**src/rtl/decimal_entry_if.sv**
```systemverilog
// Key-entry and conversion-result signals shared between a keypad source and decimal_entry.
interface decimal_entry_if #(
  parameter int NUM_DIGITS = 8,
  parameter int WIDTH      = 32
);
  logic                      key_valid;
  logic [3:0]                key_code;
  logic                      key_ready;
  logic                      busy;
  logic [3:0]                digit_count;
  logic                      entry_full;
  logic [4*NUM_DIGITS-1:0]   bcd_digits;
  logic [WIDTH-1:0]          result;
  logic                      result_valid;

  modport master (
    output key_valid, key_code,
    input  key_ready, busy, digit_count, entry_full, bcd_digits, result, result_valid
  );

  modport slave (
    input  key_valid, key_code,
    output key_ready, busy, digit_count, entry_full, bcd_digits, result, result_valid
  );
endinterface

```
**src/rtl/decimal_entry.sv**
```systemverilog
// Keypad decimal entry buffer with packed-BCD display and serial BCD-to-binary conversion.
// state   | meaning
// IDLE    | accepting digit/backspace/clear/enter keys
// CONVERT | one BCD digit folded into acc per cycle, MSD first; then result is latched
// DONE    | result_valid pulse; entry cleared on exit
module decimal_entry #(
  parameter int NUM_DIGITS = 8,
  parameter int WIDTH      = 32
) (
  input  logic            clk,
  input  logic            rst_n,
  decimal_entry_if.slave  bus
);
  localparam int         BCD_W   = 4 * NUM_DIGITS;
  localparam logic [3:0] MAX_CNT = 4'(NUM_DIGITS);

  typedef enum logic [1:0] {IDLE, CONVERT, DONE} state_t;

  state_t             state, state_nxt;
  logic [BCD_W-1:0]   bcd_q;
  logic [BCD_W-1:0]   shreg;
  logic [3:0]         count;
  logic [3:0]         step;
  logic [WIDTH-1:0]   acc;
  logic [WIDTH-1:0]   result_q;
  logic               accept;

  assign accept = bus.key_valid && (state == IDLE);

  always_ff @(posedge clk or negedge rst_n) begin
    if (!rst_n) state <= IDLE;
    else        state <= state_nxt;
  end

  // One extra CONVERT cycle after the last fold latches acc into result.
  always_comb begin
    state_nxt = state;
    case (state)
      IDLE:    if (accept && bus.key_code == 4'hC) state_nxt = CONVERT;
      CONVERT: if (step == MAX_CNT) state_nxt = DONE;
      DONE:    state_nxt = IDLE;
      default: state_nxt = IDLE;
    endcase
  end

  always_comb begin
    bus.key_ready    = (state == IDLE);
    bus.busy         = (state != IDLE);
    bus.result_valid = (state == DONE);
    bus.digit_count  = count;
    bus.entry_full   = (count == MAX_CNT);
    bus.bcd_digits   = bcd_q;
    bus.result       = result_q;
  end

  always_ff @(posedge clk or negedge rst_n) begin
    if (!rst_n) begin
      bcd_q    <= '0;
      shreg    <= '0;
      count    <= '0;
      step     <= '0;
      acc      <= '0;
      result_q <= '0;
    end else begin
      case (state)
        IDLE: begin
          if (accept) begin
            if (bus.key_code <= 4'd9) begin
              if (count != MAX_CNT) begin
                bcd_q <= {bcd_q[BCD_W-5:0], bus.key_code};
                count <= count + 4'd1;
              end
            end else if (bus.key_code == 4'hA) begin
              if (count != 4'd0) begin
                bcd_q <= {4'h0, bcd_q[BCD_W-1:4]};
                count <= count - 4'd1;
              end
            end else if (bus.key_code == 4'hB) begin
              bcd_q <= '0;
              count <= '0;
            end else if (bus.key_code == 4'hC) begin
              shreg <= bcd_q;
              acc   <= '0;
              step  <= '0;
            end
          end
        end
        CONVERT: begin
          if (step != MAX_CNT) begin
            acc   <= (acc << 3) + (acc << 1) + {{(WIDTH-4){1'b0}}, shreg[BCD_W-1 -: 4]};
            shreg <= shreg << 4;
            step  <= step + 4'd1;
          end else begin
            result_q <= acc;
          end
        end
        DONE: begin
          bcd_q <= '0;
          count <= '0;
        end
        default: ;
      endcase
    end
  end
endmodule

```
**src/flat_wrapper.sv**
```systemverilog
// flat-port wrapper written by rule: the top's interface ports become plain ports
module decimal_entry_flat 
#(
  parameter int NUM_DIGITS = 8,
  parameter int WIDTH      = 32
)
  (clk, rst_n, bus_key_valid, bus_key_code, bus_key_ready, bus_busy, bus_digit_count, bus_entry_full, bus_bcd_digits, bus_result, bus_result_valid);
  decimal_entry_if #(.NUM_DIGITS(NUM_DIGITS), .WIDTH(WIDTH)) bus_i ();
  input  logic clk;
  input  logic rst_n;
  input wire logic [$bits(bus_i.key_valid)-1:0] bus_key_valid;
  input wire logic [$bits(bus_i.key_code)-1:0] bus_key_code;
  output wire logic [$bits(bus_i.key_ready)-1:0] bus_key_ready;
  output wire logic [$bits(bus_i.busy)-1:0] bus_busy;
  output wire logic [$bits(bus_i.digit_count)-1:0] bus_digit_count;
  output wire logic [$bits(bus_i.entry_full)-1:0] bus_entry_full;
  output wire logic [$bits(bus_i.bcd_digits)-1:0] bus_bcd_digits;
  output wire logic [$bits(bus_i.result)-1:0] bus_result;
  output wire logic [$bits(bus_i.result_valid)-1:0] bus_result_valid;
  assign bus_i.key_valid = bus_key_valid;
  assign bus_i.key_code = bus_key_code;
  assign bus_key_ready = bus_i.key_ready;
  assign bus_busy = bus_i.busy;
  assign bus_digit_count = bus_i.digit_count;
  assign bus_entry_full = bus_i.entry_full;
  assign bus_bcd_digits = bus_i.bcd_digits;
  assign bus_result = bus_i.result;
  assign bus_result_valid = bus_i.result_valid;
  decimal_entry #(.NUM_DIGITS(NUM_DIGITS), .WIDTH(WIDTH)) u_core (.clk(clk), .rst_n(rst_n), .bus(bus_i));
endmodule
```
**config.mk**
```make
export PLATFORM = ihp-sg13g2
export DESIGN_NAME = decimal_entry_flat
export DESIGN_NICKNAME = d
export VERILOG_FILES = /design/src/rtl/decimal_entry_if.sv /design/src/rtl/decimal_entry.sv /design/src/flat_wrapper.sv
export SDC_FILE = /design/constraint.sdc
export NUM_CORES = 1
export LEC_CHECK = 0
export BUFFER_PORTS_ARGS = -buffer_cell sg13g2_buf_2
export CAP_MARGIN = 15
export CORE_MARGIN = 20
export CORE_UTILIZATION = 45
export DETAILED_ROUTE_END_ITERATION = 12
export MAX_ROUTING_LAYER = Metal4
export PLACE_DENSITY = 0.65
export SYNTH_ARGS = -nofsm -noshare
export SYNTH_HDL_FRONTEND = slang
export SYNTH_SLANG_ARGS = --single-unit
```
**constraint.sdc**
```tcl
create_clock -name clk -period 1.9 [get_ports clk]
set_input_delay 0.19 -clock clk [delete_from_list [all_inputs] [get_ports clk]]
set_output_delay 0.19 -clock clk [all_outputs]
set_load 0.02 [all_outputs]
```
==> impl_results.md, run 1 <==
- Vias per cell: approximately 6.3
- Largest net degree at the start of global routing: 17
- Cell area after synthesis: around 17,000 sq um
- TritonRoute pass-1 iters: 5
- Hold_ws: 0.05045 ns
- Drt total wl: 36,360 um
- Worst slew pin tran: about 0.42 ns
- Clock skew: slightly above 0.01 ns
- Clk Latency, worst-skew pair: 0.37 ns
- Crit path kind: register to register
- NetSw: 0.005358 W
- Die ar.: 54,830 sq um
- Primary FF master, synth: dfrbpq_1
- RR Startpoint: u_core.acc[2]
- Syn nets: between 1,000 and 1,500
- Clock Power Share: 23.1%
- WP data arrival: 2.14 ns
- Layout cell share with drive strength beyond 1: 13.37%
- Setup violators final: 1
- Seq/Total Area, Yosys: between 30 and 40%
- Die Ht: 234.2 um
- DR vias: about 9,300
- Worst r2r path cells: 12
- CP endpoint kind: register
- DRC viols: 0
- Post-Syn Area per Cell: between 10 and 15 sq um
- Hold Buf Count CTS: 0
- Core area: 36,650 sq um
- Post-DRT Antenna Nets: 0
- Most frequent cell after synthesis: nand2_1
- Vias in the first global route: between 9,000 and 10,000
- Comb power frac: 37.9%
- # Taps: 0
- Initial DRC Count: approximately 540
- Wl on Metal2: about 19,000 um
- Final core utilization: between 50% and 60%
- Nets: 1,472
- XOR/XNOR Fraction of Synth Area: 6.247%
- Maximum clock rate: 0.5253 GHz
- Status: complete, but fails checks
- Mux share of post-synthesis cell area: 1.177%
- Critical path destination: u_core.acc[16]
- Num ports: a little under 80
- Slew headroom: about 83%
- Worst Setup Slack, final: -0.003769 ns
- Wire per inst: between 20 and 25 um
- Diode count: 0
- VDD IR max: 31.22 mV
- Leakage power: 1138 nW
- Main combinational cell family by area after synthesis: simple AND/OR/NAND/NOR gates
- CTS Buf Count: 49
- CTS sink cnt: 138
- Initial core utilization: 46.28%
- Post-Syn Instances: 1,234
- Fin. Hold Viols: 0
- Area leader, netlist: dfrbpq_1
- Startpoint Class: register
- Pwr Density: just under 800 nW/um^2
- Placed Cells: 1,399
- PortBufs: 78
- Root buf cell: buf_8
- Fin cells: 1,473
- FILL cells: 2,166
- Max_cap viols: 0
- Crit. Startpoint: u_core.acc[2]
- P_int: 0.01024 W
- Synthesized flop and latch total: 138
- Top cells by area, synth: dfrbpq_1 (40%), o21ai_1 (9.3%), nand2_1 (8.9%), xnor2_1 (4.6%), a21oi_1 (4.3%)
- Reg-to-Reg End: u_core.acc[16]
- Failing checks: fanout limit, setup timing
- Final worst-path cycle share: 100.2%
- Share of Yosys cell area claimed by the top area cell type: 39.86%
- CTS H-tree lvls: 5
- Max-fanout violation count: 1
- Synth top cells by count: nand2_1 (208), o21ai_1 (173), dfrbpq_1 (138), buf_1 (82), a21oi_1 (81)
- FF-to-FF setup slack: -0.004 ns
- Routability-driven placement congestion ratio: 0.6907
- GRT overflow: 0
- Distinct cells, synth: 33
- Metal3 wire length: 16,080 um
- GRT Overall Usage: 12.06%
- CTS tree: done
- Horiz. Die Dim: 234.2 um
- First-pass GRT wire length: 57,750 um
- Reg clk slew, reported paths: roughly 0.030 ns
- Sequential group share of total power: between 30% and 40%
- Switching part of the total power: 34.36%
- RSZ-0062 raised after global routing: true
- Path type of the worst min-delay path: primary input to register
- Worst Path Required: about 2.1 ns
- # rows: 50
- Complex-gate fraction of the synthesized area: 20.62%
- Simple-gate area share of the yosys netlist: 24.69%
- Worst-path maximum fanout: 6
- Synth warn: 1
- Hpwl dp: roughly 27,000 um
- Initial antenna violation count: 0
- Fin crit period: 1.904 ns
- DR WL Metal4: 1568 um
- Max-slew violations: 0
- Clock Path Buffers: 3
- Area Overhead vs Synth: 18.39%
## kinds of logic (layout without fill, tap and decap cells)
group / after synthesis / in the layout
simple gates: 500 / 500
compound gates: 352 / 352
buf+inv: 160 / 399
flops: 138 / 138
xor+xnor: 73 / 73
mux: 11 / 11
## worst max-delay path, stage by stage, from the launching register on
cell and delay, ns:
dfrbpq_2 0.22, buf_1 0.09, xnor2_1 0.13, or3_1 0.16
nand2_2 0.11, nand4_1 0.07, nand4_1 0.16, a221oi_1 0.19
buf_2 0.14, a21o_2 0.13, a221oi_1 0.09, a221oi_1 0.18
nand3_1 0.09
## worst min-delay path by stage
stage | start | to | cells past startpoint
2_1_floorplan | u_core.shreg[27] | u_core.shreg[27] | 2
3_3_place_gp | u_core.shreg[22] | u_core.shreg[22] | 2
3_5_place_dp | u_core.bus.result[1] | u_core.bus.result[1] | 2
4_1_cts | bus_key_code[1] | u_core.bus.bcd_digits[1] | 3
5_1_grt | bus_key_code[1] | u_core.bus.bcd_digits[1] | 3
6_report | bus_key_code[1] | u_core.bus.bcd_digits[1] | 3
## stage by stage
stage	worst slack, ns	total power, W	setup TNS (ns)	area [sq um]
after floorplan	0.1726	0.01002	0	16960
after global placement	-0.04507	0.01177	-0.08348	18230
after detailed placement	-0.08792	0.01183	-0.3572	18230
after CTS	0.005602	0.01550	0	19850
after global routing	-0.1121	0.01653	-0.6378	20080
final	-0.003769	0.01559	-0.003769	20080
## cell usage in the layout (no fill, tap or decap), drive strengths merged
cell type	count
buf	342
nand2	208
o21ai	173
dfrbpq	138
a21oi	83
nor2	78
inv	57
xnor2	54
a22oi	53
nor2b	45
nand3	41
nand2b	26
a221oi	22
a21o	21
xor2	19
nor3	19
and2	18
nand4	15
or2	14
mux2	11
nand3b	8
or3	8
nor4	7
and3	5
or4	5
and4	3
## flip-flops by register name, indices dropped and copies added (netlist names)
| name | count |
|---|---|
| u_core.bus.bcd_digits | 32 |
| u_core.state | 2 |
| u_core.bus.result | 32 |
| u_core.shreg | 32 |
| u_core.acc | 32 |
| u_core.bus.digit_count | 4 |
| u_core.step | 4 |
## cell type report
cell class              instances  area (sq um)  area share, %
clock buffers                  49          1504          7.490
clock inverters                10         54.43         0.2711
inverters                      47         263.1          1.310
multi-input cells             936          9012          44.88
flip-flops and latches        138          6782          33.77
repair buffers                293          2466          12.28
## per-layer routing
metal | vias up | track usage [%] | share of wire [%]
Metal5 | - | - | 0
Metal4 | 0 | 0.1761 | 4.3
Metal3 | 254 | 13.82 | 44
Metal2 | 4268 | 21.69 | 51
Metal1 | 4790 | - | -
## power by group through the flow
stage	clock network [W]	logic (W)	registers, W
after floorplan	0	0.00406	0.00596
after global placement	0	0.00569	0.00608
after detailed placement	0	0.00575	0.00608
after CTS	0.00363	0.00581	0.00606
after global routing	0.00379	0.00656	0.00619
final	0.00361	0.00592	0.00607
## timing repair
item | in CTS | in global routing
resized for setup | 6 | 41
pin swaps | 3 | 28
setup endpoints to repair | 8 | 15
hold endpoints to repair | 0 | 0
setup buffers | 5 | 11
(Power assumes the default switching activity.)
==> run 2: changes to the inputs <==
==> constraint.sdc (replaced) <==
create_clock -name clk -period 1.9 [get_ports clk]
set_input_delay 0.475 -clock clk [delete_from_list [all_inputs] [get_ports clk]]
set_output_delay 0.475 -clock clk [all_outputs]
set_load 0.02 [all_outputs]
==> run 2 against run 1 <==
Against the previous run:
- the flow finishes with violations (fanout limit)
- flip-flop and latch count did not move
- maximum frequency up 0.50%
- hold slack better by 0.23 ns
- cell count rose by 1.8%
- highest routed layer unchanged
==> impl_results.md, run 2 (same netlist as run 1, synthesis figures left out) <==
- Crit. Startpoint: u_core.acc[2] (unchanged)
- # Taps: 0 (unchanged)
- DRC viols: 0 (unchanged)
- Min-delay src: u_core.shreg[20] (was bus_key_code[1])
- Worst Path Required: 2.14 ns (about the same)
- Clk Latency, worst-skew pair: 0.37 ns (about the same)
- Worst Setup Slack, final: 0.005780 ns (was -0.003769 ns)
- RR Startpoint: u_core.acc[2] (unchanged)
- Hpwl dp: 27,320 um (was 27,420 um)
- Crit path max-delay family: buffers and inverters (was compound AO/OA/AOI/OAI gates)
- First-pass GRT wire length: 57,430 um (was 57,750 um)
- Placed inst area: 18,390 sq um (was 18,230 sq um)
- Max-fanout violation count: 1 (unchanged)
- Placed Cells: 1,404 (was 1,399)
- DR vias: 9,419 (was 9,312)
- Wire per inst: 24.06 um (was 24.69 um)
- Fin. Hold Viols: 0 (unchanged)
- Startpoint Class: register (unchanged)
- Multi-input gate area: 9007 sq um (was 9012 sq um)
- Clock skew: 0.008017 ns (was 0.01014 ns)
- Commonest non-fill, non-tap cell in the layout: nand2_1 (unchanged)
- Area Overhead vs Synth: 20.00% (was 18.39%)
- Failing checks: fanout limit (was fanout limit, setup timing)
- Sequential cell area: 6779 sq um (was 6782 sq um)
- Setup violators final: 0 (was 1)
- Pwr Density: 769.0 nW/um^2 (was 776.6 nW/um^2)
- Core area: 36,650 sq um (unchanged)
- Slowest-stage cell, CP: dfrbpq_2 (unchanged)
- Vias in the first global route: 9,227 (was 9,319)
- CP bufs+invs: 5 (was 2)
- CTS sink cnt: 138 (unchanged)
- Crit path kind: register to register (unchanged)
- Fin crit period: 1.894 ns (was 1.904 ns)
- Num ports: 79 (unchanged)
- Root buf cell: buf_8 (unchanged)
- Leading cell types in the layout, fill and taps excluded: nand2_1 (207), buf_1 (190), o21ai_1 (173), dfrbpq_1 (128), buf_2 (113) (was nand2_1 (207), buf_1 (178), o21ai_1 (173), dfrbpq_1 (126), buf_2 (101))
- Reg clk slew, reported paths: 0.02 ns (was 0.03 ns)
- WP data arrival: 2.13 ns (was 2.14 ns)
- Horiz. Die Dim: 234.2 um (unchanged)
- Nets: 1,498 (was 1,472)
- Worst slew pin tran: 0.5005 ns (was 0.4217 ns)
- Clock Path Buffers: 3 (unchanged)
- Worst-path cell chain: buf_8, and2_1, a21oi_2, nand4_1, buf_2, nand4_1, nand3_1, a221oi_1, buf_2, buf_2, a21oi_2, a21oi_2, buf_1, nand2_1, nand3_1 (was buf_1, xnor2_1, or3_1, nand2_2, nand4_1, nand4_1, a221oi_1, buf_2, a21o_2, a221oi_1, a221oi_1, nand3_1)
- GRT overflow: 0 (unchanged)
- Hold_ws: 0.2800 ns (was 0.05045 ns)
- Hold Buf Count CTS: 0 (unchanged)
- Largest net degree at the start of global routing: 17 (unchanged)
- GRT Overall Usage: 11.88% (was 12.06%)
- Slew headroom: 80.04% (was 83.18%)
- Post-DRT Antenna Nets: 0 (unchanged)
- Max-slew violations: 0 (unchanged)
- Initial antenna violation count: 0 (unchanged)
- Max_cap viols: 0 (unchanged)
- Leakage power: 1136 nW (was 1138 nW)
- Final worst-path cycle share: 99.70% (was 100.2%)
- Vias per cell: 6.284 (was 6.322)
- CTS H-tree lvls: 5 (unchanged)
- FILL cells: 2,103 (was 2,166)
- CTS Buf Count: 49 (unchanged)
- Layout cell share with drive strength beyond 1: 13.88% (was 13.37%)
- Status: complete, but fails checks (unchanged)
- PortBufs: 78 (unchanged)
- Worst-path maximum fanout: 7 (was 6)
- Routability-driven placement congestion ratio: 0.6915 (was 0.6907)
- Crit-path max cell delay: 0.20 ns (was 0.22 ns)
- Path type of the worst min-delay path: register to register (was primary input to register)
- Dpl ws: -0.1002 ns (was -0.08792 ns)
- VDD IR max: 14.60 mV (was 31.22 mV)
- Diode count: 0 (unchanged)
- Initial DRC Count: 484 (was 539)
- Setup_tns: 0 ns (was -0.003769 ns)
- Maximum clock rate: 0.5279 GHz (was 0.5253 GHz)
- Die Ht: 234.2 um (unchanged)
- Die ar.: 54,830 sq um (unchanged)
- CP endpoint kind: register (unchanged)
- Fin cells: 1,499 (was 1,473)
- Drt total wl: 36,060 um (was 36,360 um)
- RSZ-0062 raised after global routing: true (unchanged)
- Final instance area: 20,360 sq um (was 20,080 sq um)
- TritonRoute pass-1 iters: 5 (unchanged)
- Initial core utilization: 46.28% (unchanged)
- # rows: 50 (unchanged)
- CTS tree: done (unchanged)
==> run 2: routing by layer <==
metal | track usage, % | wire length (um)
Metal2 | 21.62 | 18340
Metal4 | 0 | 1442
Metal3 | 13.56 | 16280
Metal5 | - | 0
==> run 2: report_power, final <==
| part | switching, W | internal [W] | total [W] |
|---|---|---|---|
| Sequential | 0.000687 | 0.00538 | 0.00606 |
| Combinational | 0.00359 | 0.00242 | 0.00601 |
| Clock | 0.00107 | 0.00251 | 0.00358 |
==> run 2: area by class of cell <==
class | instances | area share (%)
timing repair buffer | 319 | 13.53
inverter | 47 | 1.266
sequential | 138 | 33.30
clock inverter | 10 | 0.2674
multi-input combinational | 936 | 44.25
clock buffer | 49 | 7.389
==> run 2: per-stage QoR <==
step,power [W],utilization (%)
after floorplan,0.01002,-
after global placement,0.01182,50.18
after detailed placement,0.01190,50.18
after CTS,0.01556,54.95
after global routing,0.01655,55.54
final,0.01565,55.54
==> run 2: timing repair <==
item                       in CTS  in global routing
setup buffers                  21                 20
setup endpoints to repair      10                 17
pin swaps                       8                 26
gates resized for setup         9                 30
gates cloned                    0                  0
==> run 2: final timing paths <==
kind | endpoint | slack, ns | depth (start not counted)
max in group asynchronous | u_core.bus.bcd_digits[19] | 1.04 | 4
worst max-delay path | u_core.acc[28] | 0.006 | 15
worst min-delay path | u_core.shreg[20] | 0.28 | 2
worst max register to register | u_core.acc[28] | 0.006 | 15
min in group asynchronous | u_core.bus.result[16] | 0.39 | 1
worst min register to register | u_core.shreg[20] | 0.28 | 2
==> run 2: worst min-delay path: stages (launching register included) <==
cell and delay (ns):
dfrbpq_1 0.17, nand2_1 0.03, o21ai_1 0.04
